[config.mk]
export PLATFORM = asap7
export DESIGN_NAME = seg_scan_ctrl
export DESIGN_NICKNAME = d
export VERILOG_FILES = /design/src/rtl/seg_pkg.sv /design/src/rtl/seg_slot_timer.sv /design/src/rtl/seg_scan_ctrl.sv
export SDC_FILE = /design/constraint.sdc
export NUM_CORES = 1
export LEC_CHECK = 0
export ABC_AREA = 1
export BUFFER_PORTS_ARGS = -buffer_cell BUFx2_ASAP7_75t_R
export CORE_AREA = 2 2 14.4 8.5
export CORNER = BC
export DETAILED_ROUTE_END_ITERATION = 10
export DIE_AREA = 0 0 16.4 10.5
export PLACE_DENSITY = 0.69
export SLEW_MARGIN = 20
export SYNTH_ARGS = -nofsm -noshare
export SYNTH_HDL_FRONTEND = slang
export SYNTH_HIERARCHICAL = 1
export SYNTH_MINIMUM_KEEP_SIZE = 0
export SYNTH_SLANG_ARGS = --single-unit
export TNS_END_PERCENT = 10
[constraint.sdc]
# times in ps, capacitances in fF
create_clock -name i_clk -period 620 [get_ports i_clk]
set_input_delay 93 -clock i_clk [delete_from_list [all_inputs] [get_ports i_clk]]
set_output_delay 93 -clock i_clk [all_outputs]
set_load 1 [all_outputs]
[src/rtl/seg_pkg.sv]
// Shared definitions for the 7-segment scan path: digit-word layout and scanner FSM states.
package seg_pkg;

  localparam int unsigned SEG_VIS = 8;
  localparam int unsigned SEG_DP  = 7;
  localparam int unsigned SEG_MSB = 6;
  localparam int unsigned SEG_LSB = 0;

  typedef logic [8:0] seg_word_t;

  typedef enum logic [1:0] {
    IDLE  = 2'd0,
    BLANK = 2'd1,
    SHOW  = 2'd2
  } scan_state_t;

endpackage

[src/rtl/seg_slot_timer.sv]
// Phase timer for the scanner: clearable up-counter flagging when it reaches the phase terminal count.
module seg_slot_timer #(
  parameter int unsigned W = 2
) (
  input  logic         clk,
  input  logic         rst_n,
  input  logic         clr,
  input  logic         run,
  input  logic [W-1:0] term,
  output logic [W-1:0] cnt,
  output logic         tc
);

  always_ff @(posedge clk) begin
    if (!rst_n) begin
      cnt <= '0;
    end else if (clr) begin
      cnt <= '0;
    end else if (run) begin
      cnt <= cnt + 1'b1;
    end
  end

  assign tc = (cnt == term);

endmodule

[src/rtl/seg_scan_ctrl.sv]
// Multiplexed 7-segment scanner: walks the MUX select, blanks between digits, drives pins and frame pulse.
module seg_scan_ctrl
  import seg_pkg::*;
#(
  parameter int unsigned N_DIGITS       = 4,
  parameter int unsigned CTRL_W         = 2,
  parameter int unsigned BLANK_CYC      = 4,
  parameter int unsigned SHOW_CYC       = 50000,
  parameter int unsigned AN_ACTIVE_LOW  = 1,
  parameter int unsigned SEG_ACTIVE_LOW = 1
) (
  input  logic                i_clk,
  input  logic                i_rst_n,
  input  logic                i_en,
  input  logic [8:0]          i_data,
  output logic [CTRL_W-1:0]   o_ctrl,
  output logic [6:0]          o_seg,
  output logic                o_dp,
  output logic [N_DIGITS-1:0] o_an,
  output logic                o_frame
);

  localparam int unsigned MAX_CYC = (BLANK_CYC > SHOW_CYC) ? BLANK_CYC : SHOW_CYC;
  localparam int unsigned CNT_W   = (MAX_CYC > 1) ? $clog2(MAX_CYC) : 1;

  localparam logic [N_DIGITS-1:0] AN_OFF  = (AN_ACTIVE_LOW != 0) ? '1 : '0;
  localparam logic [6:0]          SEG_OFF = (SEG_ACTIVE_LOW != 0) ? '1 : '0;
  localparam logic                DP_OFF  = (SEG_ACTIVE_LOW != 0);

  scan_state_t      state;
  seg_word_t        shadow;
  logic [CNT_W-1:0] cnt;
  logic [CNT_W-1:0] term;
  logic             tc;
  logic             clr;

  // Polarity is applied only here, on the way into the pin registers.
  function automatic logic [6:0] seg_pins(input seg_word_t w);
    return (SEG_ACTIVE_LOW != 0) ? ~w[SEG_MSB:SEG_LSB] : w[SEG_MSB:SEG_LSB];
  endfunction

  function automatic logic dp_pin(input seg_word_t w);
    return (SEG_ACTIVE_LOW != 0) ? ~w[SEG_DP] : w[SEG_DP];
  endfunction

  function automatic logic [N_DIGITS-1:0] an_pins(input seg_word_t w, input logic [CTRL_W-1:0] sel);
    logic [N_DIGITS-1:0] oh;
    oh = w[SEG_VIS] ? (N_DIGITS'(1) << sel) : '0;
    return (AN_ACTIVE_LOW != 0) ? ~oh : oh;
  endfunction

  assign term = (state == SHOW) ? CNT_W'(SHOW_CYC - 1) : CNT_W'(BLANK_CYC - 1);
  assign clr  = (state == IDLE) || !i_en || tc;

  seg_slot_timer #(
    .W (CNT_W)
  ) u_timer (
    .clk   (i_clk),
    .rst_n (i_rst_n),
    .clr   (clr),
    .run   (1'b1),
    .term  (term),
    .cnt   (cnt),
    .tc    (tc)
  );

  always_ff @(posedge i_clk) begin
    if (!i_rst_n) begin
      state   <= IDLE;
      shadow  <= '0;
      o_ctrl  <= '0;
      o_frame <= 1'b0;
      o_an    <= AN_OFF;
      o_seg   <= SEG_OFF;
      o_dp    <= DP_OFF;
    end else begin
      // Pins default to dark; only SHOW cycles that continue in SHOW light them.
      o_frame <= 1'b0;
      o_an    <= AN_OFF;
      o_seg   <= SEG_OFF;
      o_dp    <= DP_OFF;
      if (!i_en) begin
        state  <= IDLE;
        o_ctrl <= '0;
      end else begin
        unique case (state)
          IDLE: state <= BLANK;
          BLANK: begin
            if (tc) begin
              shadow <= i_data;
              state  <= SHOW;
              o_seg  <= seg_pins(i_data);
              o_dp   <= dp_pin(i_data);
              o_an   <= an_pins(i_data, o_ctrl);
            end
          end
          SHOW: begin
            if (tc) begin
              state   <= BLANK;
              o_ctrl  <= (o_ctrl == CTRL_W'(N_DIGITS - 1)) ? '0 : o_ctrl + 1'b1;
              o_frame <= (o_ctrl == CTRL_W'(N_DIGITS - 1));
            end else begin
              o_seg <= seg_pins(shadow);
              o_dp  <= dp_pin(shadow);
              o_an  <= an_pins(shadow, o_ctrl);
            end
          end
          default: state <= IDLE;
        endcase
      end
    end
  end

endmodule

; ---- After elaboration in Yosys (flattened, before gate mapping)
; Index checks and enable logic that the tools add are counted.
[totals]
register_bits = 42
[op_classes]
addsub = 2
n_eq_ne = 6
shift = 1
mux = 16
bitwise = 7
reduce_logical = 10
[op_table]
columns = operator, n
row1 = "adder 16 x 1 -> 16 bit, second input constant", 1
row2 = equality test 16 bit, 1
row3 = 2-to-1 mux 16 bit, 1
row4 = 2-to-1 mux 4 bit, 4
row5 = 2-to-1 mux 7 bit, 2
row6 = inverter 7 bit, 2
row7 = case mux 7 bit (2 select lines), 1
row8 = inverter 4 bit, 2
row9 = case mux 4 bit (2 select lines), 1
row10 = 2-to-1 mux 2 bit, 3
row11 = case mux 2 bit (3 select lines), 1
row12 = AND reduction 2 bit, 3
row13 = "equality test 2 bit, second input constant", 2
row14 = "inequality test 2 bit, second input constant", 2
row15 = AND reduction 4 bit, 1
row16 = "left shift 1 x 2 -> 4 bit, first input constant", 1
row17 = inverter 1 bit, 3
row18 = AND reduction 3 bit, 1
row19 = "adder 2 x 1 -> 2 bit, second input constant", 1
row20 = "equality test 2 x 1 -> 1 bit, second input constant", 1
row21 = logical NOT 2 bit, 1
row22 = logical OR 1 bit, 2
row23 = 2-to-1 mux 1 bit, 2
row24 = case mux 1 bit (2 select lines), 1
row25 = 2 further kinds, 2

; ---- Longest topological paths before layout
; Gate-level depths: netlist (run 1).
[depth]
depth_word = 5
depth_mapped = 18
depth_no_buf = 15

; ---- Hierarchy
; Netlist (run 1), hierarchy kept.
[modules_own_cells]
columns = mod, instances, cells_per_inst, area_per_inst_um2, seq_area_each_um2
row1 = seg_slot_timer, 1, 152, 18.808, 4.666
row2 = seg_scan_ctrl, 1, 148, 18.502, 7.582

; ---- Least setup slack after synthesis (run 1)
; No wires, ideal clock.
[synth_timing]
kind = register to register
from = reg state[0]
to = reg u_timer.cnt[12]
setup_time_ps = 15.4
arrival_time_ps = 290.6
t_required_ps = 604.6
setup_slack_ps = 314.0
stages_incl_launch_ff = 19
synth_period_minus_slack_ps = 306.0
path_cell_list = DFFHQNx1 > BUFx6f > INVx5 > NOR2x1 > BUFx3 > INVx1 > OA22x2 > NAND2x1 > NOR2x1 > NAND2x1 > NOR2x1 > BUFx6f > INVx1 > NAND2x1 > AO21x1 > NOR2x1 > BUFx2 > OAI21x1 > NOR2x2
[synth_between]
elab_chain_len = 5
word_cells_on_any_way = 7
classes_between = eq/ne (2) / mux (1) / reduce/logical (4)
[synth_rtl]
columns = element, line_no
row1 = from (decl), seg_scan_ctrl.sv:30  ; scan_state_t state;
row2 = from (signal assigned), seg_scan_ctrl.sv:69  ; state <= IDLE;
row3 = from (signal assigned), seg_scan_ctrl.sv:83  ; state <= IDLE;
row4 = from (signal assigned), seg_scan_ctrl.sv:87  ; IDLE: state <= BLANK;
row5 = equality test 2 bit, seg_scan_ctrl.sv:52  ; assign term = (state == SHOW) ? CNT_W'(SHOW_CYC - 1) : CNT_W'(BLANK_CYC - 1);
row6 = 2-to-1 mux 16 bit, seg_scan_ctrl.sv:52
row7 = net term[14], seg_scan_ctrl.sv:33  ; logic [CNT_W-1:0] term;
row8 = equality test 16 bit, seg_slot_timer.sv:24  ; assign tc = (cnt == term);
row9 = net tc, seg_scan_ctrl.sv:34  ; logic tc;
row10 = logical OR 1 bit, seg_scan_ctrl.sv:53  ; assign clr = (state == IDLE) || !i_en || tc;
row11 = net clr, seg_scan_ctrl.sv:35  ; logic clr;
row12 = OR reduction 2 bit (no line), --
row13 = to (signal assigned), seg_slot_timer.sv:20  ; cnt <= cnt + 1'b1;
row14 = to (decl), seg_slot_timer.sv:10  ; output logic [W-1:0] cnt,
; The timed path passes the listed nets, and every way through them passes these cells.
; A chain may end at the register's enable or synchronous reset.

; ---- Final worst setup path (run 1)
[layout_timing]
from = reg state[0]
to = reg u_timer.cnt[4]
[layout_between]
elab_chain_len = 5
word_cells_on_any_way = 7
classes_between = eq/ne (2) / mux (1) / reduce/logical (4)
[layout_rtl]
columns = element, line_no
row1 = equality test 2 bit, seg_scan_ctrl.sv:52
row2 = 2-to-1 mux 16 bit, seg_scan_ctrl.sv:52
row3 = equality test 16 bit, seg_slot_timer.sv:24
row4 = net tc, seg_scan_ctrl.sv:34
row5 = logical OR 1 bit, seg_scan_ctrl.sv:53
row6 = net clr, seg_scan_ctrl.sv:35
row7 = OR reduction 2 bit (no line), --
; The timed path passes the listed nets, and every way through them passes these cells.

==> summary.md, run 1 <==
| Metric | Value |
|---|---|
| Max-cap violations | `0` |
| Fmax | `~2.3 GHz` |
| Tcrit/Tclk final | `a little over two thirds` |
| Switching share of power | `24.0%` |
| Area of the multi-input gates | `21.1 um2` |
| CTS root buf | `BUFx4` |
| Max-slew headroom | `between 60% and 70%` |
| CTS tree | `built` |
| Chip height | `10.5 um` |
| # hold bufs at CTS | `0` |
| Yosys warns | `33` |
| Minimum clock period | `435 ps` |
| Final ANT Viol Nets | `0` |
| Critical path class | `flop to flop` |
| Initial DRT Pass Iterations | `3` |
| Cells after synthesis | `293` |
| Worst hold path class | `flop to flop` |
| Syn-to-layout area delta | `7.49%` |
| Pin count of the biggest net entering global routing | `20` |
| Status | `finished clean` |
| DRC errors left | `0` |
| Maximum clock insertion buffer count | `2` |
| Max Fanout on Critical Path | `19` |
| Leading cell type in the layout, fill and taps excluded | `DFFHQNx1` |
| FF+latch area | `12.2 um2` |
| Psw | `0.0000419 W` |
| IO Pins | `27` |
| Filler cells | `404` |
| Die area | `172 um2` |
| Reg clk slew, reported paths | `approximately 18 ps` |
| Clock sink count | `42` |
| Total track usage | `4.93%` |
| Critical Path Sink Type | `flop` |
| Share of cells above drive strength 1 | `31.7%` |
| Vias in the first global route | `2035` |
| Setup crit start kind | `flop` |
| Final Wtd Congestion | `0.563` |
| Total CTS buffers | `5` |
| Power Internal | `0.000133 W` |
| Postcts setup bufs | `0` |
| Nets | `333` |
| Fin. max-slew vios | `0` |
| Maximum level of the CTS H-tree | `2` |
| Port bufs | `26` |
| VDD IR max | `1.33 mV` |
| Post-DP HPWL | `548 um` |
| Core area | `roughly 76 um2` |
| Hold Fails Final Rpt | `0` |
| Post-route cell area | `39.8 um2` |
| RSZ-0062 raised after global routing | `no` |
| Drt wl/cell | `1.83 um` |
| Row count | `23` |
| Final wirelength | `approximately 670 um` |
| WP data required | `~650 ps` |
| Initial DRC count | `31` |
| # diodes | `0` |
| CP arrival | `~470 ps` |
| DR vias | `2355` |
| Clk Latency, worst-skew pair | `roughly 42 ps` |
| Pwr/cell area | `4400 nW/um2` |
| Worst-Margin Slew | `114 ps` |
| Area post-placement | `39.0 um2` |
| LEAKAGE | `24.8 nW` |
| Setup TNS | `0 ps` |
| Worst slack at placement | `between 150 and 200 ps` |
| Highest-count cells in the layout ignoring fill and taps | `DFFHQNx1 (42), INVx1 (35), NOR2x1 (31)` |
| Clk_skew | `2.34 ps` |
| Initial Util | `48.4%` |
| Synth Cell Area | `37.0 um2` |
| Reg power frac | `59.0%` |
| Final setup fails | `0` |
| Clock power share | `32.8%` |
| Final WS setup | `185 ps` |
| Mean Syn Cell Area | `roughly 0.13 um2` |
| First-pass GRT wire length | `between 1 and 1.5 mm` |
| Total grt overflow | `0` |
| Gate power share | `8.2%` |
| Die W | `16.4 um` |
| Routed vias/inst | `6.40` |
| Cts repair resizes | `0` |
path summary, 6_finish.rpt:
path | from | cells after the start | end | slack [ps]
max | state[0] | 15 | u_timer/cnt[4] | 185
min | shadow[6] | 3 | shadow[6] | 50
max reg2reg | state[0] | 15 | u_timer/cnt[4] | 185
min reg2reg | shadow[6] | 3 | shadow[6] | 50
stage by stage:
step                utilization [%]  total power [W]  std cells  hold slack (ps)
finish                         52.0         0.000175        368             49.7
detailed placement             51.1         0.000121        360             49.8
global route                   52.0         0.000181        368             51.5
global placement               51.1         0.000121        360             49.4
floorplan                         -         0.000119        302             45.6
CTS                            52.0         0.000176        368             50.2
worst max-delay path, stage by stage (launching register included):
cell and delay [ps]:
DFFHQNx1 70, INVx5 10, NOR2x1 52, INVx1 17, OA22x2 23, NAND2x1 9
NOR2x1 9, NAND2x1 10, NOR2x1 48, INVx1 41, NAND2x1 9, AO21x1 18
NOR2x1 46, INVx1 29, AO21x1 23, NOR2x1 7
area by class of cell:
cell class,count,share of cell area (%)
Clock buffer,7,1.65
Clock inverter,1,0.183
Inverter,41,5.02
Multi-Input combinational cell,194,53.0
Sequential cell,42,30.8
Tap cell,46,3.37
Tie cell,11,1.21
Timing Repair Buffer,26,4.77
registers in the layout, indices dropped and copies added (netlist names):
signal,flops
o_ctrl,2
o_frame,1
state,2
u_timer/cnt,16
o_dp,1
o_an,4
o_seg,7
shadow,9
power by group through the flow:
stage / clock (W) / sequential [W] / combinational (W)
after global routing: 0.0000625 / 0.000103 / 0.0000149
after global placement: 0 / 0.000107 / 0.0000142
final: 0.0000575 / 0.000103 / 0.0000143
after detailed placement: 0 / 0.000107 / 0.0000142
after CTS: 0.0000589 / 0.000103 / 0.0000142
after floorplan: 0 / 0.000107 / 0.0000119
routing by layer:
metal | part of all wire, % | track usage, % | vias up | wire, um
M2 | 52 | 14.6 | 1235 | 352
M3 | 34 | 6.39 | 125 | 230
M4 | 11 | 2.14 | 23 | 72
M6 | 0 | 0 | 0 | 0
M5 | 2.4 | 1.25 | 0 | 16
M7 | 0 | 0 | - | 0
M1 | - | - | 972 | -
Note: power is estimated with default switching activity, not from simulation.
==> inputs of run 2 (changes only) <==
Settings changed: PLACE_DENSITY 0.69 to 0.72.
Clock period 620 ps to 370 ps, I/O delays scaled along.
==> run 2 against run 1 <==
Effect of this change: clock skew grew 0.72 ps; global-route usage down 0.14 points; sequential power increased by 67%; clock power is 70% higher; non-clock buffer count up 4; sequential share of layout area down 0.27 points; die area unchanged; combinational power increased by 73%; setup slack lost 130 ps; routed wire length decreased by 4.9%.
==> summary.md, run 2 (same netlist as run 1, synthesis figures left out) <==
| Metric | Value |
|---|---|
| Status | `finished clean` |
| Initial DRT Pass Iterations | `2 (-1)` |
| Maximum level of the CTS H-tree | `2 (unchanged)` |
| First-pass GRT wire length | `1.06 mm (-0.85%)` |
| # diodes | `0 (unchanged)` |
| CP arrival | `350 ps (-120 ps)` |
| # hold bufs at CTS | `0 (unchanged)` |
| Largest register by flop count | `u_timer/cnt` |
| CTS root buf | `BUFx4` |
| Routed vias/inst | `6.19 (-3.3%)` |
| Fin. max-slew vios | `0 (unchanged)` |
| Pin count of the biggest net entering global routing | `19 (-5.0%)` |
| Critical Path Sink Type | `flop` |
| RSZ-0062 raised after global routing | `no` |
| DRC errors left | `0 (unchanged)` |
| LEAKAGE | `25.2 nW (+1.6%)` |
| Max-slew headroom | `71.2% (+6.7 points)` |
| Psw | `0.0000719 W (+71%)` |
| Max reg flops | `16 (unchanged)` |
| Max-cap violations | `0 (unchanged)` |
| Initial Util | `48.4% (unchanged)` |
| M4 routed WL | `80 um (+11%)` |
| Final Wtd Congestion | `0.554 (-1.5%)` |
| IO Pins | `27 (unchanged)` |
| Cts repair resizes | `0 (unchanged)` |
| Total CTS buffers | `5 (unchanged)` |
| Reg power frac | `58.4% (-0.6 points)` |
| Critical path class | `flop to flop` |
| CTS tree | `built` |
| Core area | `76.5 um2 (unchanged)` |
| Final ANT Viol Nets | `0 (unchanged)` |
| Initial DRC count | `24 (-23%)` |
| Highest-count cells in the layout ignoring fill and taps | `DFFHQNx1 (42), INVx1 (35), NOR2x1 (31)` |
| Reg clk slew, reported paths | `18 ps (about the same)` |
| Wire length on M3 | `229 um (-0.43%)` |
| Drt wl/cell | `1.72 um (-5.9%)` |
| Post-DP HPWL | `523 um (-4.7%)` |
| Syn-to-layout area delta | `8.43%` |
| Maximum clock insertion buffer count | `2 (unchanged)` |
| Nets | `337 (+1.2%)` |
| Max Fanout on Critical Path | `18 (-1)` |
| Minimum clock period | `317 ps (-118 ps)` |
| Pwr/cell area | `7360 nW/um2 (+67%)` |
| Clock power share | `33.2% (+0.4 points)` |
| Port bufs | `26 (unchanged)` |
| Worst hold path class | `input pin to flop` |
| Power Internal | `0.000223 W (+68%)` |
| Row count | `23 (unchanged)` |
| Vias in the first global route | `2173 (+6.8%)` |
| Total grt overflow | `0 (unchanged)` |
| VDD IR max | `2.40 mV (+80%)` |
| WP data required | `403 ps (-252 ps)` |
| Switching share of power | `24.4% (+0.40 points)` |
| Top Registers | `u_timer/cnt (16), shadow (9), o_seg (7)` |
| Setup crit start kind | `flop` |
| Gate power share | `8.4% (+0.2 points)` |
| Die W | `16.4 um (unchanged)` |
| Clk_skew | `3.06 ps (+0.717 ps)` |
| Clk Latency, worst-skew pair | `43 ps (about the same)` |
| Chip height | `10.5 um (unchanged)` |
| Hold Fails Final Rpt | `0 (unchanged)` |
| DR vias | `2303 (-2.2%)` |
| Die area | `172 um2 (unchanged)` |
| Final wirelength | `639 um (-4.9%)` |
| Setup TNS | `0 ps (unchanged)` |
| Fmax | `3.15 GHz (+37%)` |
| Final setup fails | `0 (unchanged)` |
| Final design utilization | `52.5% (+0.46 points)` |
| Total track usage | `4.79% (-0.14 points)` |
| Clock sink count | `42 (unchanged)` |
| Leading cell type in the layout, fill and taps excluded | `DFFHQNx1` |
| M2 wire length | `315 um (-11%)` |
| Worst-Margin Slew | `92.2 ps (-21.4 ps)` |
| Share of cells above drive strength 1 | `32.5% (+0.84 points)` |
| Postcts setup bufs | `0 (unchanged)` |
| Tcrit/Tclk final | `85.7% (+15 points)` |
run 2: routing by layer:
metal	share of wire, %	vias to the layer above	global-route usage (%)
M3	36	117	6.76
M7	0	-	0
M4	13	21	2.41
M2	49	1185	13.3
M1	-	980	-
M5	2.0	0	1.15
M6	0	0	0
run 2: final timing paths:
kind                    end  cells past startpoint  slack (ps)      start
setup / recovery  shadow[0]                     10          53   state[1]
hold / removal    shadow[6]                      3          26  i_data[6]
setup reg to reg  shadow[0]                     10          53   state[1]
hold reg to reg   shadow[0]                      3          48  shadow[0]
run 2: per-stage QoR:
step	instance area, um2	total power, W	instances	worst slack (ps)	hold slack [ps]
2_1_floorplan	37.4	0.000199	302	64.0	45.6
3_3_place_gp	39.4	0.000204	364	56.1	47.4
3_5_place_dp	39.4	0.000204	364	52.2	47.7
4_1_cts	40.1	0.000297	372	53.0	24.8
5_1_grt	40.1	0.000304	372	38.0	23.9
6_report	40.1	0.000295	372	53.0	25.9
run 2: layout make-up:
class | instances | area, um2
inverters | 41 | 2.00
multi-input cells | 194 | 21.1
clock inverters | 1 | 0.0729
tie cells | 11 | 0.481
flip-flops and latches | 42 | 12.2
well taps | 46 | 1.34
repair buffers | 30 | 2.25
clock buffers | 7 | 0.656
fillers | 396 | 36.3
run 2: power by group through the flow:
stage / logic, W / clock network [W] / registers [W]
after floorplan: 0.0000199 / 0 / 0.000179
after global placement: 0.0000246 / 0 / 0.000179
after detailed placement: 0.0000246 / 0 / 0.000179
after CTS: 0.0000247 / 0.000100 / 0.000173
after global routing: 0.0000260 / 0.000105 / 0.000172
final: 0.0000248 / 0.0000979 / 0.000172
run 2: critical path: stages (launching register included):
cell      delay (ps)
DFFHQNx1          57
NOR2x1            52
XOR2x2            39
AND4x1            24
NAND2x1            8
NOR2x1            10
BUFx3             29
AND2x4            21
AND2x2            36
OAI21x1           13
AOI21x1           11
==> inputs of run 3 (changes only) <==
Settings changed: ABC_AREA 1 to not set, CORE_AREA 2 2 14.4 8.5 to 2 2 13.6 8.1, DIE_AREA 0 0 16.4 10.5 to 0 0 15.6 10.1.
==> run 3 against run 2 <==
Effect of this change: combinational power shrank 27%; via count grew 1.2%; global-route usage grew 0.15 points; core utilization grew 1.7 points; setup slack gained 6.9 ps; routed wire length shrank 0.94%; clock power grew 77%; non-clock buffer count shrank 2; register-to-register slack gained 7 ps; clock-buffer cell count is the same.
==> summary.md, run 3 <==
| Metric | Value |
|---|---|
| Top Registers | `u_timer/cnt (16), shadow (9), o_seg (7)` |
| Area of the multi-input gates | `16.7 um2 (-21%)` |
| Worst r2r src | `state[1]` |
| Mean Syn Cell Area | `0.122 um2 (-3.1%)` |
| Core area | `68.3 um2 (-11%)` |
| Critical path class | `flop to flop` |
| Worst path cell trace | `INVx1 -> AND2x2 -> XOR2x2 -> AND4x1 -> AND5x1 -> AND3x1 -> OR3x1 -> INVx1 -> AND2x2 -> AND5x1 -> AO21x2` |
| Vias in the first global route | `1971 (-9.3%)` |
| Largest register by flop count | `u_timer/cnt` |
| Total track usage | `4.94% (+0.15 points)` |
| Maximum level of the CTS H-tree | `2 (unchanged)` |
| Total power | `0.000362 W (+23%)` |
| Reg clk slew, reported paths | `21 ps (+3 ps)` |
| Psw | `0.0000775 W (+7.8%)` |
| Clk Latency, worst-skew pair | `44 ps (about the same)` |
| Final setup fails | `0 (unchanged)` |
| Slowest cell on crit path | `AND3x1` |
| Postcts setup bufs | `0 (unchanged)` |
| Chip height | `10.1 um (-3.8%)` |
| Clk_skew | `3.10 ps (+0.0442 ps)` |
| DR vias | `2331 (+1.2%)` |
| Initial DRC count | `36 (+50%)` |
| DRC errors left | `0 (unchanged)` |
| Reg power frac | `47.1% (-11 points)` |
| CTS tree | `built` |
| Tcrit/Tclk final | `83.8% (-1.9 points)` |
| Setup crit start kind | `flop` |
| Worst-Margin Slew | `67.0 ps (-25.2 ps)` |
| Power Internal | `0.000284 W (+27%)` |
| Slowest stage delay, CP | `41 ps (-16 ps)` |
| CP delay by family, top | `simple AND/OR/NAND/NOR gates` |
| Filler cells | `339 (-14%)` |
| M4 Track Usage GR | `1.98% (-0.43 points)` |
| Routed vias/inst | `6.74 (+8.8%)` |
| Pwr/cell area | `9760 nW/um2 (+33%)` |
| Yosys warns | `33 (unchanged)` |
| Final Wtd Congestion | `0.533 (-3.7%)` |
| CTS root buf | `BUFx4` |
| Fin. max-slew vios | `0 (unchanged)` |
| Cells after synthesis | `267 (-8.9%)` |
| RSZ-0062 raised after global routing | `no` |
| Drt wl/cell | `1.83 um (+6.5%)` |
| Die area | `158 um2 (-8.5%)` |
| Total CTS buffers | `5 (unchanged)` |
| Setup TNS | `0 ps (unchanged)` |
| Maximum clock insertion buffer count | `2 (unchanged)` |
| Max-slew headroom | `79.1% (+7.9 points)` |
| Total grt overflow | `0 (unchanged)` |
| Global route hottest layer | `M2` |
| Worst hold path class | `input pin to flop` |
| CP arrival | `353 ps (+3 ps)` |
| WHS Endpoint | `state[1]` |
| LEAKAGE | `24.2 nW (-4.0%)` |
| Clock sink count | `42 (unchanged)` |
| Initial Util | `47.8% (-0.57 points)` |
| Share of cells above drive strength 1 | `32.1% (-0.40 points)` |
| Nets | `313 (-7.1%)` |
| Syn-to-layout area delta | `13.3%` |
| Final wirelength | `633 um (-0.94%)` |
| Hold Fails Final Rpt | `0 (unchanged)` |
| Max Fanout on Critical Path | `16 (-2)` |
| Reg2reg end | `u_timer/cnt[7]` |
| # diodes | `0 (unchanged)` |
| Die W | `15.6 um (-4.9%)` |
| Post-DP HPWL | `486 um (-7.1%)` |
| Critical Path Sink Type | `flop` |
| M3 Resource Use GR | `7.31% (+0.54 points)` |
| First-pass GRT wire length | `992 um (-6.0%)` |
| Row count | `22 (-4.3%)` |
| Initial DRT Pass Iterations | `3 (+1)` |
| Gate power share | `5.0% (-3.4 points)` |
| Hold Crit Depth | `3 (unchanged)` |
| Non-Filler Instances | `346 (-7.0%)` |
| Grt M2 use | `13.5% (+0.17 points)` |
| Pin count of the biggest net entering global routing | `25 (+6)` |
| Post-Place Cells | `338 (-7.1%)` |
| Clock power share | `48.0% (+15 points)` |
| Hold_sp | `i_en` |
| Minimum clock period | `310 ps (-6.92 ps)` |
| WP data required | `413 ps (+10 ps)` |
| R2r setup slk | `60 ps (+7 ps)` |
| IO Pins | `27 (unchanged)` |
| # hold bufs at CTS | `0 (unchanged)` |
| Status | `finished clean` |
| WP buf/inv | `2 (+1)` |
| Port bufs | `26 (unchanged)` |
| R2r worst-path depth | `11 (+1)` |
| Final ANT Viol Nets | `0 (unchanged)` |
| Synth Cell Area | `32.7 um2 (-12%)` |
| FF+latch area | `12.2 um2 (unchanged)` |
| VDD IR max | `4.36 mV (+82%)` |
| Cts repair resizes | `0 (unchanged)` |
| Leading cell type in the layout, fill and taps excluded | `INVx1` |
| Switching share of power | `21.4% (-2.9 points)` |
| Fmax | `3.23 GHz (+2.2%)` |
| Max-cap violations | `0 (unchanged)` |
| Max reg flops | `16 (unchanged)` |
| Highest-count cells in the layout ignoring fill and taps | `INVx1 (53), DFFHQNx1 (42), OR3x1 (28)` |
[run 3: routing by layer]
layer | share of wire (%) | wire, um | vias up
M2 | 50 | 314 | 1215
M5 | 3.6 | 23 | 0
M7 | 0 | 0 | -
M1 | - | - | 952
M3 | 37 | 232 | 137
M4 | 9.6 | 61 | 27
M6 | 0 | 0 | 0
[run 3: worst max-delay path by stage]
| stage | startpoint | end | slack, ps | cells past startpoint |
|---|---|---|---|---|
| 3_5_place_dp | state[1] | u_timer/cnt[7] | 65 | 11 |
| 3_3_place_gp | state[1] | u_timer/cnt[7] | 70 | 11 |
| 4_1_cts | state[1] | u_timer/cnt[7] | 65 | 11 |
| 5_1_grt | state[1] | u_timer/cnt[7] | 54 | 11 |
| 2_1_floorplan | state[0] | u_timer/cnt[2] | 71 | 12 |
| 6_report | state[1] | u_timer/cnt[7] | 60 | 11 |
[run 3: layout make-up]
| type | count | share of cell area, % |
|---|---|---|
| Clock buffer | 7 | 3.74 |
| Clock inverter | 1 | 0.866 |
| Inverter | 54 | 6.42 |
| Multi-Input combinational cell | 156 | 45.2 |
| Sequential cell | 42 | 33.1 |
| Tap cell | 44 | 3.46 |
| Tie cell | 14 | 1.65 |
| Timing Repair Buffer | 28 | 5.59 |
[run 3: worst min-delay path, delay by kind of cell]
family / cells / cell delay [ps]
and+or+nand+nor: 1 / 18
buffers and inverters: 1 / 15
AOI/OAI and AO/OA: 1 / 12
[run 3: power groups by stage]
stage	Combinational [W]	Sequential (W)	Clock (W)
final	0.0000180	0.000170	0.000173
after floorplan	0.0000131	0.000177	0
after detailed placement	0.0000178	0.000177	0
after global placement	0.0000176	0.000177	0
after global routing	0.0000187	0.000170	0.000179
after CTS	0.0000178	0.000170	0.000174
[run 3: metrics by stage]
stage               utilization [%]  cell area, um2  worst slack (ps)  hold WS (ps)
floorplan                         -            33.2              70.6          50.5
global placement               51.7            35.3              70.5          52.1
detailed placement             51.7            35.3              65.0          52.1
CTS                            54.2            37.0              64.9          42.6
global route                   54.2            37.0              53.6          42.8
finish                         54.2            37.0              59.9          43.4
